--- src/rtl/kernel_fetch_pkg.sv ---
// Shared kernel-SRAM constants and the fetch FSM state type.
package kernel_fetch_pkg;
  localparam int KF_WORD_AMOUNT  = 1152;
  localparam int KF_BIT_PER_WORD = 73;

  typedef enum logic [1:0] {
    ST_IDLE  = 2'd0,
    ST_FETCH = 2'd1,
    ST_DRAIN = 2'd2
  } kf_state_e;
endpackage

--- src/rtl/kfetch_fifo.sv ---
// 2-entry FIFO holding SRAM words (plus their last flag) until the consumer takes them.
module kfetch_fifo #(
  parameter int W = 74
) (
  input  logic         clk,
  input  logic         rst_n,
  input  logic         push,
  input  logic [W-1:0] wdata,
  input  logic         pop,
  output logic [W-1:0] rdata,
  output logic         valid,
  output logic [1:0]   count
);
  logic [1:0][W-1:0] mem_q, mem_d;
  logic              wr_q, wr_d;
  logic              rd_q, rd_d;
  logic [1:0]        cnt_q, cnt_d;

  // The producer never pushes into a full FIFO; overflow is prevented upstream.
  always_comb begin
    mem_d = mem_q;
    wr_d  = wr_q;
    rd_d  = rd_q;
    if (push) begin
      mem_d[wr_q] = wdata;
      wr_d        = ~wr_q;
    end
    if (pop) rd_d = ~rd_q;
    cnt_d = cnt_q + {1'b0, push} - {1'b0, pop};
  end

  always_ff @(posedge clk or negedge rst_n) begin
    if (!rst_n) begin
      mem_q <= '0;
      wr_q  <= 1'b0;
      rd_q  <= 1'b0;
      cnt_q <= 2'd0;
    end else begin
      mem_q <= mem_d;
      wr_q  <= wr_d;
      rd_q  <= rd_d;
      cnt_q <= cnt_d;
    end
  end

  assign rdata = mem_q[rd_q];
  assign valid = (cnt_q != 2'd0);
  assign count = cnt_q;
endmodule

--- src/rtl/kernel_fetch.sv ---
// Streams a block of kernel SRAM words (1-cycle read latency) to a valid/ready port.
// Optional KFETCH_REPEAT_EN replays the block repeat_cnt+1 times.
module kernel_fetch
  import kernel_fetch_pkg::*;
#(
  parameter int WORD_AMOUNT  = KF_WORD_AMOUNT,
  parameter int BIT_PER_WORD = KF_BIT_PER_WORD,
  parameter int AW           = $clog2(WORD_AMOUNT)
) (
  input  logic                    clk,
  input  logic                    rst_n,
  input  logic                    start,
  input  logic [AW-1:0]           base_addr,
  input  logic [AW:0]             length,
`ifdef KFETCH_REPEAT_EN
  input  logic [7:0]              repeat_cnt,
`endif
  output logic                    busy,
  output logic                    done,
  output logic                    sram_we,
  output logic [AW-1:0]           sram_addr,
  output logic                    sram_final,
  input  logic [BIT_PER_WORD-1:0] sram_rdata,
  output logic [BIT_PER_WORD-1:0] out_data,
  output logic                    out_valid,
  input  logic                    out_ready,
  output logic                    out_last
);
  localparam logic [AW-1:0] LAST_ADDR = AW'(WORD_AMOUNT - 1);

  kf_state_e     state_q, state_d;
  logic [AW-1:0] addr_q, addr_d;
  logic [AW:0]   remain_q, remain_d;
  logic          infl_q, infl_d;
  logic          infl_last_q, infl_last_d;
  logic          done_q, done_d;
`ifdef KFETCH_REPEAT_EN
  logic [AW-1:0] base_q, base_d;
  logic [AW:0]   len_q, len_d;
  logic [7:0]    pass_q, pass_d;
`endif

  logic       final_pass, last_issue, can_issue, issue, pop, head_last;
  logic [1:0] fifo_cnt;
  logic [2:0] occ;

`ifdef KFETCH_REPEAT_EN
  assign final_pass = (pass_q == 8'd0);
`else
  assign final_pass = 1'b1;
`endif

  assign pop        = out_valid & out_ready;
  assign last_issue = (remain_q == (AW+1)'(1));
  // Words already buffered or still returning from SRAM, minus the one leaving now.
  assign occ        = 3'(fifo_cnt) + 3'(infl_q) - 3'(pop);
  assign can_issue  = (occ < 3'd2);

  always_comb begin
    state_d     = state_q;
    addr_d      = addr_q;
    remain_d    = remain_q;
    done_d      = 1'b0;
    issue       = 1'b0;
    sram_final  = 1'b0;
`ifdef KFETCH_REPEAT_EN
    base_d      = base_q;
    len_d       = len_q;
    pass_d      = pass_q;
`endif
    case (state_q)
      ST_IDLE: begin
        if (start) begin
          addr_d   = base_addr;
          remain_d = length;
`ifdef KFETCH_REPEAT_EN
          base_d   = base_addr;
          len_d    = length;
          pass_d   = repeat_cnt;
`endif
          if (length == '0) done_d = 1'b1;
          else              state_d = ST_FETCH;
        end
      end
      ST_FETCH: begin
        if (can_issue) begin
          issue      = 1'b1;
          sram_final = last_issue & final_pass;
          addr_d     = (addr_q == LAST_ADDR) ? '0 : addr_q + 1'b1;
          remain_d   = remain_q - 1'b1;
          if (last_issue) begin
            if (final_pass) begin
              state_d = ST_DRAIN;
            end else begin
`ifdef KFETCH_REPEAT_EN
              addr_d   = base_q;
              remain_d = len_q;
              pass_d   = pass_q - 8'd1;
`endif
            end
          end
        end
      end
      ST_DRAIN: begin
        if (pop && out_last) begin
          state_d = ST_IDLE;
          done_d  = 1'b1;
        end
      end
      default: state_d = ST_IDLE;
    endcase
    infl_d      = issue;
    infl_last_d = sram_final;
  end

  // Clearing the in-flight flag on reset drops any word still coming back from SRAM.
  always_ff @(posedge clk or negedge rst_n) begin
    if (!rst_n) begin
      state_q     <= ST_IDLE;
      addr_q      <= '0;
      remain_q    <= '0;
      infl_q      <= 1'b0;
      infl_last_q <= 1'b0;
      done_q      <= 1'b0;
`ifdef KFETCH_REPEAT_EN
      base_q      <= '0;
      len_q       <= '0;
      pass_q      <= '0;
`endif
    end else begin
      state_q     <= state_d;
      addr_q      <= addr_d;
      remain_q    <= remain_d;
      infl_q      <= infl_d;
      infl_last_q <= infl_last_d;
      done_q      <= done_d;
`ifdef KFETCH_REPEAT_EN
      base_q      <= base_d;
      len_q       <= len_d;
      pass_q      <= pass_d;
`endif
    end
  end

  kfetch_fifo #(.W(BIT_PER_WORD + 1)) u_fifo (
    .clk   (clk),
    .rst_n (rst_n),
    .push  (infl_q),
    .wdata ({infl_last_q, sram_rdata}),
    .pop   (pop),
    .rdata ({head_last, out_data}),
    .valid (out_valid),
    .count (fifo_cnt)
  );

  assign out_last  = out_valid & head_last;
  assign busy      = (state_q != ST_IDLE) | done_q;
  assign done      = done_q;
  assign sram_we   = 1'b0;
  assign sram_addr = addr_q;
endmodule
--- config.mk ---
export PLATFORM = ihp-sg13g2
export DESIGN_NAME = kernel_fetch
export DESIGN_NICKNAME = d
export VERILOG_FILES = /design/src/rtl/kernel_fetch_pkg.sv /design/src/rtl/kfetch_fifo.sv /design/src/rtl/kernel_fetch.sv
export SDC_FILE = /design/constraint.sdc
export NUM_CORES = 1
export LEC_CHECK = 0
export ABC_CLOCK_PERIOD_IN_PS = 3000
export BUFFER_PORTS_ARGS = -buffer_cell sg13g2_buf_2
export CORE_MARGIN = 20
export CORE_UTILIZATION = 32
export CTS_CLUSTER_DIAMETER = 80
export CTS_CLUSTER_SIZE = 8
export DETAILED_ROUTE_END_ITERATION = 10
export GPL_ROUTABILITY_DRIVEN = 0
export SYNTH_ARGS = -nofsm -noshare
export SYNTH_HDL_FRONTEND = slang
export SYNTH_HIERARCHICAL = 1
export SYNTH_SLANG_ARGS = --single-unit
--- constraint.sdc ---
create_clock -name clk -period 3 [get_ports clk]
set_input_delay 0.3 -clock clk [delete_from_list [all_inputs] [get_ports clk]]
set_output_delay 0.3 -clock clk [all_outputs]
set_load 0.005 [all_outputs]
==> results.yml <==
power:
  p_int_mw: 8.293
  ir_worst_vdd_mv: 3.849
  p_sw_frac: 0.2283
  p_comb_frac: 0.292
  p_clk_frac: 0.221
  p_switching_mw: 2.455
  p_leak_nw: 1934
  p_per_area_mw_per_mm2: 582.3
  pwr-share-seq: 0.487
synthesis:
  synth_top_flop_cell: "dfrbpq_1"
  yosys-top-cells-area: "dfrbpq_1, mux2_1, buf_16"
  yosysTopAreaCellShare: 0.5726
  synth_area_per_cell_um2: 24.60
  yosysWarningCount: 4
  synth_cell_types: 38
  synth_area_leader_cell: "dfrbpq_1"
  syn_nets: 726
  ys_seq_area_frac: 0.5726
  ys_ff_latch: 180
  syn_area_mm2: 0.01540
  synthCells: 626
clock_tree:
  cts_tree: "built"
  clockRootBuffer: "buf_8"
  clock-sinks: 180
  cts_setup_buffers: 0
  htreeDepth: 5
  clk_path_buf_depth: 3
  post_cts_resized: 0
  clk_latency_ns: 0.38
  hold_buffers: 0
  clkSlewWorstSetupHoldPaths_ns: 0.03
  numCtsBuffers: 49
global_route:
  grt_max_degree: 17
  antenna_found_initial: 0
  grt_pass1_vias: 6427
  grt_first_pass_wirelength_mm: 47.06
  grt-ovfl-total: 0
  grt_usage: 0.06066
final_layout:
  drive_above_1_share: 0.2785
  final_cell_mix: "mux2_1, buf_2, dfrbpq_1, buf_1, buf_8"
  area_growth_pct: 19.87
  finalNetCount: 1002
  fin_util: 0.3915
  diodes: 0
  final_common_cell: "mux2_1"
drt:
  drt_iter0_drc: 212
  wirelength_mm: 31.02
  num_vias: 5640
  antenna_left: 0
  dr.pass1.iters: 4
  avgRoutedWirePerCell_um: 34.01
  drc: 0
  avgViaCountPerCell: 6.184
floorplanning:
  die_width_um: 259.4
  tap_cells: 0
  row_count: 57
  fp.dieH_um: 259.4
  start_util: 0.3266
  core-area_mm2: 0.04716
  dieArea_mm2: 0.06728
  ios: 190
critical_path:
  max_stage_delay_ns: 0.39
  cp_cell_sequence: "or2_1 > nand2_2 > o21ai_1 > nor3_1 > and2_1 > buf_2"
  path_max_fanout: 8
  start_kind: "register"
  cp.required_ns: 2.70
  arrival_ns: 1.61
  critPathKind: "register to output pin"
  cp-end-kind: "output pin"
  cpMaxStageDelayCell: "o21ai_1"
status:
  outcome: "complete, but fails checks"
  failed_checks: "max-fanout violations"
timing:
  hold_viol: 0
  max_freq_ghz: 0.5224
  period_minus_slack_ns: 1.914
  fin_hold_ws_ns: 0.1210
  finalSetupViolCount: 0
  tightest_slew_ns: 0.4516
  fin_skew_ns: 0.01458
  rsz0062_at_grt: "no"
  drv_fanout: 1
  relSlewSlack: 0.8199
  tns_ns: 0
  slew_viol_final: 0
  period_share: 0.6381
placement:
  port_buffers: 188
  dp_hpwl_mm: 24.21
flow_run:
  drv_cap: 0
hold_path:
  hp-class: "input port to register"
metrics by stage:
| step | worst slack [ns] | cells | instance area [um2] | power, mW |
|---|---|---|---|---|
| 5_1_grt | 0.9115 | 912 | 18460 | 11.30 |
| 3_5_place_dp | 1.389 | 851 | 16890 | 8.454 |
| 4_1_cts | 1.049 | 912 | 18460 | 10.87 |
| 3_3_place_gp | 1.444 | 851 | 16890 | 8.419 |
| 6_report | 1.086 | 912 | 18460 | 10.75 |
| 2_1_floorplan | 1.855 | 626 | 15400 | 7.490 |
flip-flops by register name (all words and copies together) (netlist names):
register,count
u_fifo/mem_q,148
u_fifo/count,2
infl_q,1
remain_q,12
infl_last_q,1
state_q,2
done,1
u_fifo/wr_q,1
sram_addr,11
u_fifo/rd_q,1
synth_stat cells, types with 4 or more instances:
cell / instances
mux2_1: 218
dfrbpq_1: 180
o21ai_1: 30
nor2_1: 23
a22oi_1: 19
a21oi_1: 17
buf_4: 15
nand2_1: 13
inv_1: 12
nor3_1: 9
buf_16: 8
buf_1: 6
nand4_1: 6
nor4_1: 6
xnor2_1: 6
buf_2: 5
nand3_1: 5
and2_1: 4
and3_1: 4
buf_8: 4
mux2_2: 4
nand2b_1: 4
power by group through the flow:
stage | combinational [mW] | clock, mW | sequential (mW)
2_1_floorplan | 2.37 | 0 | 5.12
3_3_place_gp | 3.16 | 0 | 5.26
3_5_place_dp | 3.18 | 0 | 5.27
4_1_cts | 3.21 | 2.42 | 5.25
5_1_grt | 3.43 | 2.53 | 5.33
6_report | 3.14 | 2.38 | 5.23
critical path: cells and delay by family, from the launching register on:
family | cells | cell delay, ns
buf+inv | 1 | 0.09
flops | 1 | 0.26
compound gates | 1 | 0.39
simple gates | 4 | 0.50
kinds of logic after synthesis:
| group | Yosys count | synth area share |
|---|---|---|
| AO/OA/AOI/OAI | 69 | 0.04366 |
| XOR/XNOR | 8 | 0.007540 |
| buffers and inverters | 51 | 0.05431 |
| flip-flops | 180 | 0.5726 |
| multiplexers | 222 | 0.2620 |
| other | 1 | 0.0004713 |
| AND/OR/NAND/NOR | 95 | 0.05938 |
worst paths after layout:
| check | startpoint | endpoint | slack [ns] | cells after the start |
|---|---|---|---|---|
| setup / recovery | u_fifo/count[0] | sram_final | 1.09 | 6 |
| hold / removal | sram_rdata[25] | u_fifo/mem_q[25] | 0.12 | 2 |
| setup reg to reg | u_fifo/count[0] | sram_addr[3] | 1.37 | 8 |
| hold reg to reg | infl_q | u_fifo/wr_q | 0.30 | 1 |
| max in group asynchronous | rst_n | u_fifo/mem_q[46] | 1.97 | 5 |
| min in group asynchronous | rst_n | sram_addr[4] | 0.19 | 1 |
layout make-up:
class | count | area [um2]
flip-flops and latches | 180 | 8818
repair buffers | 263 | 2255
fillers | 2838 | 28700
tie cells | 1 | 7.258
multi-input cells | 394 | 5739
inverters | 13 | 72.58
clock inverters | 12 | 65.32
clock buffers | 49 | 1504
per-layer routing:
layer | track usage | vias to the layer above | wire (um) | share of wire
Metal2 | 0.1431 | 2627 | 15890 | 0.51
Metal4 | 0 | 0 | 313 | 0.010
Metal5 | 0 | - | 0 | 0
Metal1 | - | 2962 | - | -
Metal3 | 0.1034 | 51 | 14820 | 0.48
(Power assumes the default switching activity.)
